$ cat src/rtl/core_exec_pkg.sv
// core_exec_pkg: shared opcodes, channel state encoding and counter width
// for the core execution controller.
package core_exec_pkg;

    localparam int CORE_EXEC_CNT_W = 32;

    // Command opcodes; 6 and 7 are treated as NOP.
    typedef enum logic [2:0] {
        OP_NOP        = 3'd0,
        OP_RESET_CORE = 3'd1,
        OP_PULSE      = 3'd2,
        OP_RUN        = 3'd3,
        OP_STOP       = 3'd4,
        OP_SET_DIV    = 3'd5
    } cmd_op_e;

    // Per-core channel states.
    typedef enum logic [1:0] {
        CH_IDLE  = 2'd0,
        CH_RESET = 2'd1,
        CH_PULSE = 2'd2,
        CH_RUN   = 2'd3
    } ch_state_e;

endpackage

$ cat src/rtl/core_exec_channel.sv
// core_exec_channel: one core channel. Holds the IDLE/RESET/PULSE/RUN state,
// the reset-length counter and the remaining-pulse counter.
// With CORE_EXEC_CYCLE_COUNT_EN defined it also counts asserted clock enables.
module core_exec_channel
    import core_exec_pkg::*;
#(
    parameter int PULSE_CONTROL_BITS = 12,
    parameter int RESET_CLK_CYCLES   = 20
) (
    input  logic                          clk,
    input  logic                          reset,
    input  logic                          tick,
    input  logic                          cmd_fire,
    input  logic [2:0]                    cmd_op,
    input  logic [PULSE_CONTROL_BITS-1:0] pulse_n,
    output logic                          core_clk_en,
    output logic                          core_reset,
    output logic                          busy,
`ifdef CORE_EXEC_CYCLE_COUNT_EN
    output logic [CORE_EXEC_CNT_W-1:0]    cycle_count,
`endif
    output logic                          done
);

    localparam int RST_W = (RESET_CLK_CYCLES > 1) ? $clog2(RESET_CLK_CYCLES) : 1;
    localparam logic [RST_W-1:0] RST_LAST = RST_W'(RESET_CLK_CYCLES - 1);
    localparam logic [RST_W-1:0] RST_ONE  = RST_W'(1);
    localparam logic [PULSE_CONTROL_BITS-1:0] PULSE_ONE = PULSE_CONTROL_BITS'(1);

    ch_state_e                     state_q, state_d;
    logic [RST_W-1:0]              rst_cnt_q, rst_cnt_d;
    logic [PULSE_CONTROL_BITS-1:0] remaining_q, remaining_d;
    logic                          done_q, done_d;

    // Next state: natural progress first, then an accepted command overrides it.
    always_comb begin
        state_d     = state_q;
        rst_cnt_d   = rst_cnt_q;
        remaining_d = remaining_q;
        done_d      = 1'b0;

        case (state_q)
            CH_RESET: begin
                if (rst_cnt_q == RST_LAST) begin
                    state_d   = CH_IDLE;
                    rst_cnt_d = '0;
                    done_d    = 1'b1;
                end else begin
                    rst_cnt_d = rst_cnt_q + RST_ONE;
                end
            end
            CH_PULSE: begin
                if (tick) begin
                    remaining_d = remaining_q - PULSE_ONE;
                    if (remaining_q == PULSE_ONE) begin
                        state_d = CH_IDLE;
                        done_d  = 1'b1;
                    end
                end
            end
            default: begin
            end
        endcase

        if (cmd_fire) begin
            case (cmd_op)
                OP_RESET_CORE: begin
                    state_d     = CH_RESET;
                    rst_cnt_d   = '0;
                    remaining_d = '0;
                    done_d      = 1'b0;
                end
                OP_PULSE: begin
                    if (pulse_n == '0) begin
                        state_d = CH_IDLE;
                        done_d  = 1'b1;
                    end else begin
                        state_d     = CH_PULSE;
                        remaining_d = pulse_n;
                        done_d      = 1'b0;
                    end
                end
                OP_RUN: begin
                    state_d = CH_RUN;
                    done_d  = 1'b0;
                end
                OP_STOP: begin
                    if (state_q == CH_PULSE || state_q == CH_RUN) begin
                        state_d = CH_IDLE;
                        done_d  = 1'b0;
                    end
                end
                default: begin
                end
            endcase
        end
    end

    // Channel state register; reset puts the channel into its reset sequence.
    always_ff @(posedge clk or negedge reset) begin
        if (!reset) begin
            state_q     <= CH_RESET;
            rst_cnt_q   <= '0;
            remaining_q <= '0;
            done_q      <= 1'b0;
        end else begin
            state_q     <= state_d;
            rst_cnt_q   <= rst_cnt_d;
            remaining_q <= remaining_d;
            done_q      <= done_d;
        end
    end

    // PULSE never holds a zero count, so every non-idle state passes ticks through.
    assign core_clk_en = tick && (state_q != CH_IDLE);
    assign core_reset  = (state_q == CH_RESET);
    assign busy        = (state_q != CH_IDLE);
    assign done        = done_q;

`ifdef CORE_EXEC_CYCLE_COUNT_EN
    logic [CORE_EXEC_CNT_W-1:0] count_q, count_d;

    // Enable counter; RESET_CORE on this channel clears it.
    always_comb begin
        count_d = count_q + CORE_EXEC_CNT_W'(core_clk_en);
        if (cmd_fire && cmd_op == OP_RESET_CORE) begin
            count_d = '0;
        end
    end

    // Enable counter register.
    always_ff @(posedge clk or negedge reset) begin
        if (!reset) begin
            count_q <= '0;
        end else begin
            count_q <= count_d;
        end
    end

    assign cycle_count = count_q;
`endif

endmodule

$ cat src/rtl/core_exec_ctrl.sv
// core_exec_ctrl: per-core clock enable / reset controller. Holds the shared
// tick divider, the command handshake and fan-out to NUM_CORES channels.
// Optional feature macro: CORE_EXEC_CYCLE_COUNT_EN adds cycle_count output.
module core_exec_ctrl
    import core_exec_pkg::*;
#(
    parameter int NUM_CORES          = 1,
    parameter int PULSE_CONTROL_BITS = 12,
    parameter int DIV_BITS           = 16,
    parameter int RESET_CLK_CYCLES   = 20
) (
    input  logic                           clk,
    input  logic                           reset,
    input  logic                           cmd_valid,
    output logic                           cmd_ready,
    input  logic [2:0]                     cmd_op,
    input  logic [NUM_CORES-1:0]           cmd_core_sel,
    input  logic [31:0]                    cmd_arg,
    output logic [NUM_CORES-1:0]           core_clk_en,
    output logic [NUM_CORES-1:0]           core_reset,
    output logic [NUM_CORES-1:0]           busy,
`ifdef CORE_EXEC_CYCLE_COUNT_EN
    output logic [NUM_CORES*32-1:0]        cycle_count,
`endif
    output logic [NUM_CORES-1:0]           done
);

    localparam logic [DIV_BITS-1:0] DIV_ONE = DIV_BITS'(1);

    logic [DIV_BITS-1:0] div_value_q, div_value_d;
    logic [DIV_BITS-1:0] div_cnt_q, div_cnt_d;
    logic                live_q, live_d;
    logic                tick_raw;
    logic                tick;
    logic                cmd_accept;
    logic [NUM_CORES-1:0] chan_reset;
    logic                unused_arg;

    assign unused_arg = ^cmd_arg;

    // The raw compare keeps the divider wrapping; the enable is held off until
    // the first edge after reset release so core_clk_en stays low in reset.
    assign tick_raw   = (div_cnt_q == div_value_q);
    assign tick       = tick_raw && live_q;
    assign cmd_ready  = ~|chan_reset;
    assign cmd_accept = cmd_valid && cmd_ready;
    assign core_reset = chan_reset;

    // Divider next state; SET_DIV reloads the value and restarts the count.
    always_comb begin
        div_value_d = div_value_q;
        div_cnt_d   = tick_raw ? '0 : (div_cnt_q + DIV_ONE);
        live_d      = 1'b1;
        if (cmd_accept && cmd_op == OP_SET_DIV) begin
            div_value_d = cmd_arg[DIV_BITS-1:0];
            div_cnt_d   = '0;
        end
    end

    // Divider and reset-release registers.
    always_ff @(posedge clk or negedge reset) begin
        if (!reset) begin
            div_value_q <= '0;
            div_cnt_q   <= '0;
            live_q      <= 1'b0;
        end else begin
            div_value_q <= div_value_d;
            div_cnt_q   <= div_cnt_d;
            live_q      <= live_d;
        end
    end

    for (genvar i = 0; i < NUM_CORES; i++) begin : g_chan
        core_exec_channel #(
            .PULSE_CONTROL_BITS (PULSE_CONTROL_BITS),
            .RESET_CLK_CYCLES   (RESET_CLK_CYCLES)
        ) u_chan (
            .clk         (clk),
            .reset       (reset),
            .tick        (tick),
            .cmd_fire    (cmd_accept && cmd_core_sel[i]),
            .cmd_op      (cmd_op),
            .pulse_n     (cmd_arg[PULSE_CONTROL_BITS-1:0]),
            .core_clk_en (core_clk_en[i]),
            .core_reset  (chan_reset[i]),
            .busy        (busy[i]),
`ifdef CORE_EXEC_CYCLE_COUNT_EN
            .cycle_count (cycle_count[i*32 +: 32]),
`endif
            .done        (done[i])
        );
    end

endmodule

$ cat config.mk
export PLATFORM = asap7
export DESIGN_NAME = core_exec_ctrl
export DESIGN_NICKNAME = d
export VERILOG_FILES = /design/src/rtl/core_exec_pkg.sv /design/src/rtl/core_exec_channel.sv /design/src/rtl/core_exec_ctrl.sv
export SDC_FILE = /design/constraint.sdc
export NUM_CORES = 1
export LEC_CHECK = 0
export BUFFER_PORTS_ARGS = -buffer_cell BUFx2_ASAP7_75t_R
export CAP_MARGIN = 5
export CORE_ASPECT_RATIO = 0.5
export CORE_UTILIZATION = 62
export CORNER = TC
export CTS_CLUSTER_DIAMETER = 15
export CTS_CLUSTER_SIZE = 20
export DETAILED_ROUTE_END_ITERATION = 16
export PLACE_DENSITY = 0.95
export SLEW_MARGIN = 0
export SYNTH_ARGS = -nofsm -noshare
export SYNTH_HDL_FRONTEND = slang
export SYNTH_SLANG_ARGS = --single-unit
$ cat constraint.sdc
# times in ps, capacitances in fF
create_clock -name clk -period 990 [get_ports clk]
set_input_delay 99 -clock clk [delete_from_list [all_inputs] [get_ports clk]]
set_output_delay 99 -clock clk [all_outputs]
set_load 2 [all_outputs]
==> results of run 1 <==
-- critical path, stage by stage (launching register included) --
cell,delay [ps]
DFFASRHQNx1,84
XNOR2x2,39
AND4x1,30
AND5x1,71
AND2x2,40
AND3x1,26
BUFx2,22
-- area by class of cell --
type	instances	area share, %
Inverter	15	1.37
Tap cell	42	2.56
Sequential cell	53	42.0
Multi-Input combinational cell	193	43.3
Tie cell	54	4.93
Timing Repair Buffer	28	4.29
Clock buffer	5	1.07
Clock inverter	3	0.548
-- placed cells by master (no fill, tap or decap) --
cell type / n
BUFx2: 27
OR3x1: 8
OA21x2: 3
AO221x1: 1
INVx3: 1
AOI21x1: 2
AO32x1: 11
AO22x1: 1
OR5x1: 2
AND3x1: 28
INVx5: 1
INVx4: 1
OR4x1: 6
XNOR2x2: 27
TIEHIx1: 54
NOR2x1: 16
INVx1: 15
XOR2x2: 3
AND4x1: 13
OA211x2: 3
OR2x2: 6
BUFx4: 5
AND2x2: 6
AO21x1: 18
AND5x1: 9
BUFx3: 1
OAI21x1: 5
NAND3x1: 2
DFFASRHQNx1: 53
AOI211x1: 1
NAND2x1: 21
AND2x4: 1
-- per-stage QoR --
step	area [um2]	util, %
floorplan	44.6	-
global placement	47.1	71.6
detailed placement	47.1	71.6
CTS	47.9	72.7
global route	47.9	72.7
finish	47.9	72.7
-- cells by family (layout without fill, tap and decap cells) --
kind of cell | count (synthesis) | in the layout | synth area share, %
xor gates and xnor gates | 30 | 30 | 11.4
and+or+nand+nor | 118 | 118 | 26.3
buffers and inverters | 25 | 51 | 3.45
DFF | 53 | 53 | 47.5
other | 1 | 54 | 0.103
AOI/OAI and AO/OA | 45 | 45 | 11.3
-- state kept, by name, summed over array words and instances, names as in the netlist --
signal,flops
div_cnt_q,16
g_chan.u_chan.done,1
live_q,1
g_chan.u_chan.remaining_q,12
g_chan.u_chan.state_q,2
div_value_q,16
g_chan.u_chan.rst_cnt_q,5
-- power by group through the flow --
stage / Clock, mW / Combinational, mW / Sequential, mW
3_5_place_dp: 0 / 0.0938 / 0.111
4_1_cts: 0.0319 / 0.0941 / 0.109
3_3_place_gp: 0 / 0.0910 / 0.110
2_1_floorplan: 0 / 0.0852 / 0.106
5_1_grt: 0.0335 / 0.0980 / 0.111
6_report: 0.0322 / 0.0948 / 0.110
-- final timing paths --
path                                                 end  slack [ps]  cells past startpoint
setup / recovery                             core_clk_en         516                      6
max in group asynchronous    g_chan[0].u_chan.state_q[0]         833                      2
setup reg to reg                           div_cnt_q[15]         609                      6
min in group asynchronous                  div_cnt_q[13]          67                      2
hold reg to reg            g_chan[0].u_chan.rst_cnt_q[3]          73                      2
hold / removal                           div_value_q[15]          54                      2
-- per-layer routing --
layer / vias up / routed length (um) / track usage, %
M7: - / 0 / 0
M4: 27 / 95 / 2.10
M6: 0 / 0 / 0
M5: 0 / 23 / 1.83
M3: 272 / 421 / 20.9
M2: 1656 / 246 / 19.7
M1: 1074 / - / -
==> impl_metrics.py, run 1 <==
metrics = {
    "floorplan": {
        "num_rows": 21,
        "die_area_um2": 107,
        "core_area_um2": 65.8,
        "chipWidth_um": 13.7,
        "ioPinCount": 44,
        "start_util_pct": 64.3,
        "fp.dieH_um": 7.84,
    },
    "yosys": {
        "synthArstFlopShare_pct": 100,
        "yosysTopAreaCell": "DFFASRHQNx1",
        "syn_area_um2": 42.3,
        "ys_warn_count": 1,
        "seq_area_frac_synth_pct": 47.5,
        "yosysTopAreaCellShare_pct": 47.5,
        "synth_common_cells": "53 x DFFASRHQNx1, 28 x AND3x1, 27 x XNOR2x2",
        "postSynthCellCount": 272,
        "ys_ff_latch": 53,
        "syn_avg_cell_area_um2": 0.156,
        "synthTopCellsByArea": "DFFASRHQNx1 47%, XNOR2x2 10%, AND3x1 5.8%",
        "synth-main-ff-cell": "DFFASRHQNx1",
        "synth.most_common_cell": "DFFASRHQNx1",
        "yosysUniqueCellTypes": 28,
    },
    "global_route": {
        "grt_use_total_pct": 9.13,
        "grt_max_degree": 54,
        "overflow": 0,
        "grt_pass1_vias": 2769,
        "grt_pass1_wl_um": 1280,
    },
    "layout": {
        "area_delta_synth_final_pct": 13.2,
        "multi_input_area_um2": 20.7,
        "n_antenna_cell": 0,
        "final_nets": 389,
        "layout-drive-gt1-share_pct": 24.2,
        "fin_cells": 393,
        "fill_cells": 284,
        "seqCellArea_um2": 20.1,
    },
    "critical_path": {
        "r2r_start": "div_cnt_q[0]",
        "cp.arrival_ps": 375,
        "path_class": "reg2out",
        "start_kind": "register",
        "cp_max_fo": 12,
        "cp.required_ps": 891,
        "critPathLaunch": "div_cnt_q[1]",
        "endpoint_kind": "output pin",
    },
    "place": {
        "place_inst": 385,
        "dp_hpwl_um": 593,
        "place_congestion": 0.544,
        "portBuffers": 27,
        "dp_slack_ps": 593,
    },
    "timing": {
        "fmax_mhz": 2110,
        "worst_clock_skew_ps": 5.62,
        "drv_slew": 0,
        "tightest_slew_ps": 175,
        "rsz0062_at_grt": "false",
        "slew_headroom_pct": 45.3,
        "tns_ps": 0,
        "finalCritPeriodShare_pct": 47.9,
        "hold_viol": 0,
        "finalSetupViolCount": 0,
        "fin_ws_ps": 516,
        "hold_slack_ps": 54.0,
        "min_period_ps": 474,
    },
    "power": {
        "p_int_mw": 0.152,
        "p_per_area_nw_per_um2": 4950,
        "clock_power_share_pct": 13.6,
        "peakVddDrop_mv": 1.74,
        "comb_power_share_pct": 40.0,
        "p_sw_mw": 0.0853,
        "leakage_nw": 29.6,
        "finalPower_mw": 0.237,
        "swShare_pct": 36.0,
        "seqPwrFrac_pct": 46.4,
    },
    "clock_tree": {
        "cts_tree": "built",
        "cts-resized-gates": 0,
        "root_buffer": "BUFx4",
        "cts_hold_buf": 0,
        "cts_num_sinks": 53,
        "clkTransAtPathRegs_ps": 32,
        "cts_buffers": 5,
        "clock_path_buffers": 2,
        "clkLatencyLatePin_ps": 61,
        "post-cts-setup-buffers": 0,
        "cts_max_level": 2,
    },
    "drt": {
        "routed_wl_um": 787,
        "ant_nets": 0,
        "drtPass1Iterations": 3,
        "drt-initial-drc-count": 98,
        "viasPerCell": 7.71,
        "drc_errors": 0,
        "post_drt_wl_per_cell_um": 2.00,
        "vias": 3029,
    },
    "worst_hold_path": {
        "hold_path.class": "in2reg",
        "worstHoldStart": "cmd_arg[15]",
    },
    "job": {
        "cap_violations": 0,
    },
    "status": {
        "status": "complete, no violations",
    },
}
Note: power is estimated with default switching activity, not from simulation.
==> run 2, diff against run 1 <==
--- a/config.mk
+++ b/config.mk
@@ -5,15 +5,16 @@
 export SDC_FILE = /design/constraint.sdc
 export NUM_CORES = 1
 export LEC_CHECK = 0
+export ABC_AREA = 1
 export BUFFER_PORTS_ARGS = -buffer_cell BUFx2_ASAP7_75t_R
 export CAP_MARGIN = 5
 export CORE_ASPECT_RATIO = 0.5
-export CORE_UTILIZATION = 62
+export CORE_UTILIZATION = 54
 export CORNER = TC
 export CTS_CLUSTER_DIAMETER = 15
 export CTS_CLUSTER_SIZE = 20
 export DETAILED_ROUTE_END_ITERATION = 16
-export PLACE_DENSITY = 0.95
+export PLACE_DENSITY = 0.9
 export SLEW_MARGIN = 0
 export SYNTH_ARGS = -nofsm -noshare
 export SYNTH_HDL_FRONTEND = slang
==> constraint.sdc (replaced) <==
# times in ps, capacitances in fF
create_clock -name clk -period 400 [get_ports clk]
set_input_delay 40 -clock clk [delete_from_list [all_inputs] [get_ports clk]]
set_output_delay 40 -clock clk [all_outputs]
set_load 2 [all_outputs]
==> run 2 against run 1 <==
- cell area rose by 19%
- die area rose by 29%
- clock power rose to 2.6 times the previous value
- clock-buffer cell count rose by 2
- critical path depth rose by 2
- setup slack got worse by 490 ps
- global-route usage fell by 1.6 points
- first-iteration DRC count rose by 8.2%
- clock skew fell by 1.3 ps
- register-to-register slack got worse by 530 ps
- utilization fell by 8.4 points
- critical path type unchanged
- largest power group is now combinational logic
==> impl_metrics.py, run 2 <==
metrics = {
    "status": {
        "status": "complete, no violations",
    },
    "global_route": {
        "globalRoutem2Util_pct": 16.4,
        "grt_use_total_pct": 7.54,
        "m4_usage_pct": 2.02,
        "grt_pass1_wl_um": 1350,
        "grt_busiest_layer": "M2",
        "m3_usage_pct": 15.9,
        "overflow": 0,
        "grt_max_degree": 37,
        "grt_pass1_vias": 3102,
    },
    "floorplan": {
        "chipWidth_um": 15.6,
        "start_util_pct": 57.0,
        "die_area_um2": 138,
        "ioPinCount": 44,
        "num_rows": 24,
        "fp.dieH_um": 8.82,
        "core_area_um2": 88.2,
    },
    "power": {
        "clock_power_share_pct": 11.0,
        "comb_power_share_pct": 48.0,
        "p_per_area_nw_per_um2": 13500,
        "peakVddDrop_mv": 3.02,
        "leakage_nw": 37.3,
        "p_int_mw": 0.456,
        "swShare_pct": 40.6,
        "seqPwrFrac_pct": 41.0,
        "finalPower_mw": 0.768,
        "p_sw_mw": 0.312,
    },
    "yosys": {
        "ys_ff_latch": 53,
        "postSynthCellCount": 377,
        "synthTopCellsByArea": "DFFASRHQNx1 40%, NAND2x1 8.9%, NOR2x1 8.9%",
        "syn_avg_cell_area_um2": 0.133,
        "yosysUniqueCellTypes": 32,
        "ys_warn_count": 1,
        "synth.most_common_cell": "INVx1",
        "seq_area_frac_synth_pct": 40.0,
        "yosysTopAreaCellShare_pct": 40.0,
        "synthArstFlopShare_pct": 100,
        "syn_area_um2": 50.2,
        "synth_common_cells": "54 x INVx1, 53 x DFFASRHQNx1, 51 x NAND2x1, 51 x NOR2x1, 29 x AO21x1",
        "yosysTopAreaCell": "DFFASRHQNx1",
        "synth-main-ff-cell": "DFFASRHQNx1",
    },
    "timing": {
        "fmax_mhz": 2700,
        "hold_viol": 0,
        "min_period_ps": 371,
        "rsz0062_at_grt": "false",
        "tns_ps": 0,
        "fin_ws_ps": 29.1,
        "finalSetupViolCount": 0,
        "slew_headroom_pct": 49.9,
        "drv_slew": 0,
        "worst_clock_skew_ps": 4.28,
        "tightest_slew_ps": 160,
        "finalCritPeriodShare_pct": 92.7,
        "hold_slack_ps": 2.13,
    },
    "place": {
        "portBuffers": 27,
        "dp_slack_ps": 85.8,
        "place_area_um2": 55.6,
        "place_congestion": 0.531,
        "dp_hpwl_um": 625,
        "place_inst": 501,
    },
    "drt": {
        "drc_errors": 0,
        "vias": 3296,
        "drtPass1Iterations": 3,
        "ant_nets": 0,
        "viasPerCell": 6.41,
        "drt-initial-drc-count": 106,
        "post_drt_wl_per_cell_um": 1.57,
        "routed_wl_um": 805,
    },
    "layout": {
        "layout-drive-gt1-share_pct": 20.2,
        "final_cell_mix": "54 x INVx1, 54 x TIEHIx1, 53 x DFFASRHQNx1",
        "final_nets": 504,
        "largestRegisters": "div_cnt_q: 16 flops, div_value_q: 16 flops, g_chan.u_chan.remaining_q: 12 flops",
        "area_delta_synth_final_pct": 13.0,
        "final_area_um2": 56.8,
        "n_antenna_cell": 0,
        "fin_util_pct": 64.4,
        "fin_cells": 514,
    },
    "clock_tree": {
        "cts_tree": "built",
        "cts_hold_buf": 4,
        "clock_path_buffers": 2,
        "post-cts-setup-buffers": 0,
        "cts_buffers": 5,
        "clkTransAtPathRegs_ps": 30,
        "clkLatencyLatePin_ps": 60,
        "root_buffer": "BUFx4",
        "cts-resized-gates": 0,
        "cts_num_sinks": 53,
        "cts_max_level": 2,
    },
    "critical_path": {
        "path_class": "reg2out",
        "ff2ff_setup_slack_ps": 82,
        "crit_family": "simple AND/OR/NAND/NOR gates",
        "crit_buf_inv": 1,
        "cp_max_fo": 7,
        "rr_endpoint": "div_cnt_q[10]",
        "endpoint_kind": "output pin",
        "r2r_start": "div_cnt_q[0]",
        "reg2reg_depth": 9,
        "cp.arrival_ps": 331,
        "crit_top_cell": "NOR2x2",
        "start_kind": "register",
        "cp_cell_sequence": "XOR2x2 -> NOR2x1 -> NAND2x1 -> NOR2x2 -> NAND2x2 -> NOR2x2 -> AND2x2 -> BUFx2",
        "crit_slowest_cell": "DFFASRHQNx1",
        "cp.required_ps": 360,
        "critPathMaxStageDelay_ps": 76,
    },
    "worst_hold_path": {
        "whs_path_depth": 2,
        "holdPathEnd": "div_value_q[5]",
        "worstHoldStart": "cmd_arg[5]",
        "hold_path.class": "in2reg",
    },
    "job": {
        "cap_violations": 0,
    },
}
run 2: cell type report:
type	count	area (um2)
flip-flops and latches	53	20.1
well taps	48	1.40
inverters	60	2.84
fillers	467	31.4
tie cells	54	2.36
clock buffers	7	0.758
multi-input cells	255	26.6
clock inverters	1	0.0729
repair buffers	36	2.68
run 2: cell families (layout without fill, tap and decap cells):
logic type	after synthesis	after routing	synth area share, %
buffers and inverters	68	104	7.08
AO/OA/AOI/OAI	71	71	14.7
AND/OR/NAND/NOR	159	159	29.9
flip-flops	53	53	40.0
XOR/XNOR	25	25	8.30
other	1	54	0.0871
run 2: metal layers:
metal	vias up	routed length [um]
M2	1797	289
M6	0	0
M7	-	0
M5	0	29
M3	183	411
M4	29	75
M1	1287	-
run 2: how the worst max path moves through the flow:
stage	to	start	slack, ps	depth (start not counted)
final	core_clk_en	div_cnt_q[3]	29	8
after global routing	core_clk_en	div_cnt_q[0]	18	8
after CTS	core_clk_en	div_cnt_q[3]	29	8
after detailed placement	div_cnt_q[10]	div_cnt_q[0]	86	9
after global placement	g_chan[0].u_chan.remaining_q[10]	g_chan[0].u_chan.state_q[0]	87	8
after floorplan	div_cnt_q[10]	div_cnt_q[0]	105	9
run 2: power groups by stage:
| stage | logic, mW | registers (mW) | clock network [mW] |
|---|---|---|---|
| final | 0.369 | 0.315 | 0.0846 |
| after global routing | 0.386 | 0.321 | 0.0881 |
| after CTS | 0.368 | 0.315 | 0.0842 |
| after detailed placement | 0.366 | 0.320 | 0 |
| after global placement | 0.361 | 0.319 | 0 |
| after floorplan | 0.337 | 0.308 | 0 |
==> run 3, diff against run 2 <==
--- a/config.mk
+++ b/config.mk
@@ -9,12 +9,13 @@
 export BUFFER_PORTS_ARGS = -buffer_cell BUFx2_ASAP7_75t_R
 export CAP_MARGIN = 5
 export CORE_ASPECT_RATIO = 0.5
-export CORE_UTILIZATION = 54
+export CORE_UTILIZATION = 55
 export CORNER = TC
+export CTS_BUF_LIST = BUFx8_ASAP7_75t_R
 export CTS_CLUSTER_DIAMETER = 15
 export CTS_CLUSTER_SIZE = 20
 export DETAILED_ROUTE_END_ITERATION = 16
-export PLACE_DENSITY = 0.9
+export PLACE_DENSITY = 0.91
 export SLEW_MARGIN = 0
 export SYNTH_ARGS = -nofsm -noshare
 export SYNTH_HDL_FRONTEND = slang
==> run 3 against run 2 <==
- non-clock buffer count shrank 5
- cell area shrank 0.10%
- sequential power is essentially flat
- total power grew 2.9%
- flip-flop and latch count is the same
- first-iteration DRC count shrank 10%
- setup slack gained 13 ps
- die area shrank 1.5%
- via count grew 1.6%
- maximum frequency grew 3.5%
==> impl_metrics.py, run 3 (synthesis results as in run 2) <==
metrics = {
    "floorplan": {
        "start_util_pct": 57.7,
        "fp.dieH_um": 8.76,
        "core_area_um2": 87.1,
        "die_area_um2": 136,
        "chipWidth_um": 15.5,
        "ioPinCount": 44,
        "num_rows": 24,
    },
    "layout": {
        "fill_cells": 451,
        "multi_input_area_um2": 26.6,
        "largestRegisters": "div_cnt_q: 16 flops, div_value_q: 16 flops, g_chan.u_chan.remaining_q: 12 flops",
        "final_nets": 499,
        "area_delta_synth_final_pct": 12.9,
        "seqCellArea_um2": 20.1,
        "final_cell_mix": "54 x INVx1, 54 x TIEHIx1, 53 x DFFASRHQNx1",
        "fin_cells": 508,
        "layout-drive-gt1-share_pct": 19.1,
        "n_antenna_cell": 0,
    },
    "clock_tree": {
        "clock_path_buffers": 2,
        "cts_max_level": 2,
        "cts_tree": "built",
        "post-cts-setup-buffers": 0,
        "cts_hold_buf": 0,
        "cts-resized-gates": 0,
        "cts_num_sinks": 53,
        "cts_buffers": 5,
        "clkLatencyLatePin_ps": 50,
        "clkTransAtPathRegs_ps": 18,
        "root_buffer": "BUFx8",
    },
    "timing": {
        "hold_viol": 0,
        "tightest_slew_ps": 176,
        "fmax_mhz": 2790,
        "min_period_ps": 358,
        "worst_clock_skew_ps": 3.54,
        "tns_ps": 0,
        "drv_slew": 0,
        "slew_headroom_pct": 45.0,
        "finalCritPeriodShare_pct": 89.6,
        "finalSetupViolCount": 0,
        "rsz0062_at_grt": "false",
    },
    "place": {
        "portBuffers": 27,
        "place_inst": 501,
        "place_congestion": 0.554,
        "dp_hpwl_um": 635,
    },
    "power": {
        "p_per_area_nw_per_um2": 13900,
        "peakVddDrop_mv": 3.66,
        "leakage_nw": 37.5,
    },
    "drt": {
        "m2_length_um": 288,
        "routed-wl-m3_um": 426,
        "routed_wl_um": 831,
        "vias": 3348,
        "drc_errors": 0,
        "drtPass1Iterations": 4,
        "wl_m4_um": 86,
        "drt-initial-drc-count": 95,
        "viasPerCell": 6.59,
        "post_drt_wl_per_cell_um": 1.64,
        "ant_nets": 0,
    },
    "critical_path": {
        "cp_max_fo": 7,
        "path_class": "reg2out",
        "cp.required_ps": 360,
        "cp.arrival_ps": 318,
        "endpoint_kind": "output pin",
        "start_kind": "register",
    },
    "global_route": {
        "grt_use_total_pct": 7.80,
        "grt_pass1_wl_um": 1380,
        "grt_max_degree": 39,
        "overflow": 0,
        "grt_busiest_layer": "M2",
        "m3_usage_pct": 16.3,
        "m4_usage_pct": 1.92,
        "grt_pass1_vias": 3116,
        "globalRoutem2Util_pct": 17.5,
    },
    "status": {
        "status": "complete, no violations",
    },
    "job": {
        "cap_violations": 0,
    },
    "worst_hold_path": {
        "hold_path.class": "in2reg",
    },
}
run 3: power by group:
| part | internal [mW] | switching (mW) | total [mW] |
|---|---|---|---|
| Sequential | 0.236 | 0.0804 | 0.316 |
| Clock | 0.0524 | 0.0508 | 0.103 |
| Combinational | 0.186 | 0.185 | 0.370 |
| Total | 0.474 | 0.316 | 0.790 |
run 3: final cells by class:
class | count | area share (%)
Tap cell | 48 | 2.47
Sequential cell | 53 | 35.4
Clock inverter | 1 | 0.154
Clock buffer | 6 | 1.85
Multi-Input combinational cell | 255 | 46.8
Inverter | 60 | 5.01
Timing Repair Buffer | 31 | 4.09
Tie cell | 54 | 4.17
run 3: metal layers:
layer | vias up | part of all wire [%]
M6 | 0 | 0
M3 | 210 | 51
M5 | 2 | 3.5
M7 | - | 0
M2 | 1831 | 35
M1 | 1274 | -
M4 | 31 | 10
run 3: worst paths after layout:
path                                from         endpoint  slack (ps)  cells past startpoint
max                         div_cnt_q[3]      core_clk_en          42                      8
min                          cmd_arg[15]  div_value_q[15]          10                      2
max reg2reg                 div_cnt_q[0]    div_cnt_q[10]          83                      9
min reg2reg                div_cnt_q[13]    div_cnt_q[13]          68                      1
max in group asynchronous          reset     div_cnt_q[2]         281                      2
min in group asynchronous          reset    div_cnt_q[12]          20                      1
run 3: worst max-delay path, cell delays in order (launching register included):
cell         delay [ps]
DFFASRHQNx1          72
XOR2x2               42
NOR2x1               12
NAND2x1              17
NOR2x2               23
NAND2x2              24
NOR2x2               25
AND2x2               30
BUFx2                21
run 3: stage by stage:
stage                     worst slack [ps]  power (mW)  hold slack [ps]  instance area (um2)  util (%)
after global placement                87.7       0.679             64.6                 55.6      63.8
after CTS                             41.2       0.791             9.19                 56.7      65.1
after floorplan                        105       0.644             13.3                 52.6         -
after global routing                  29.3       0.817             7.92                 56.7      65.1
final                                 41.8       0.790             9.71                 56.7      65.1
after detailed placement              85.8       0.688             64.9                 55.6      63.8
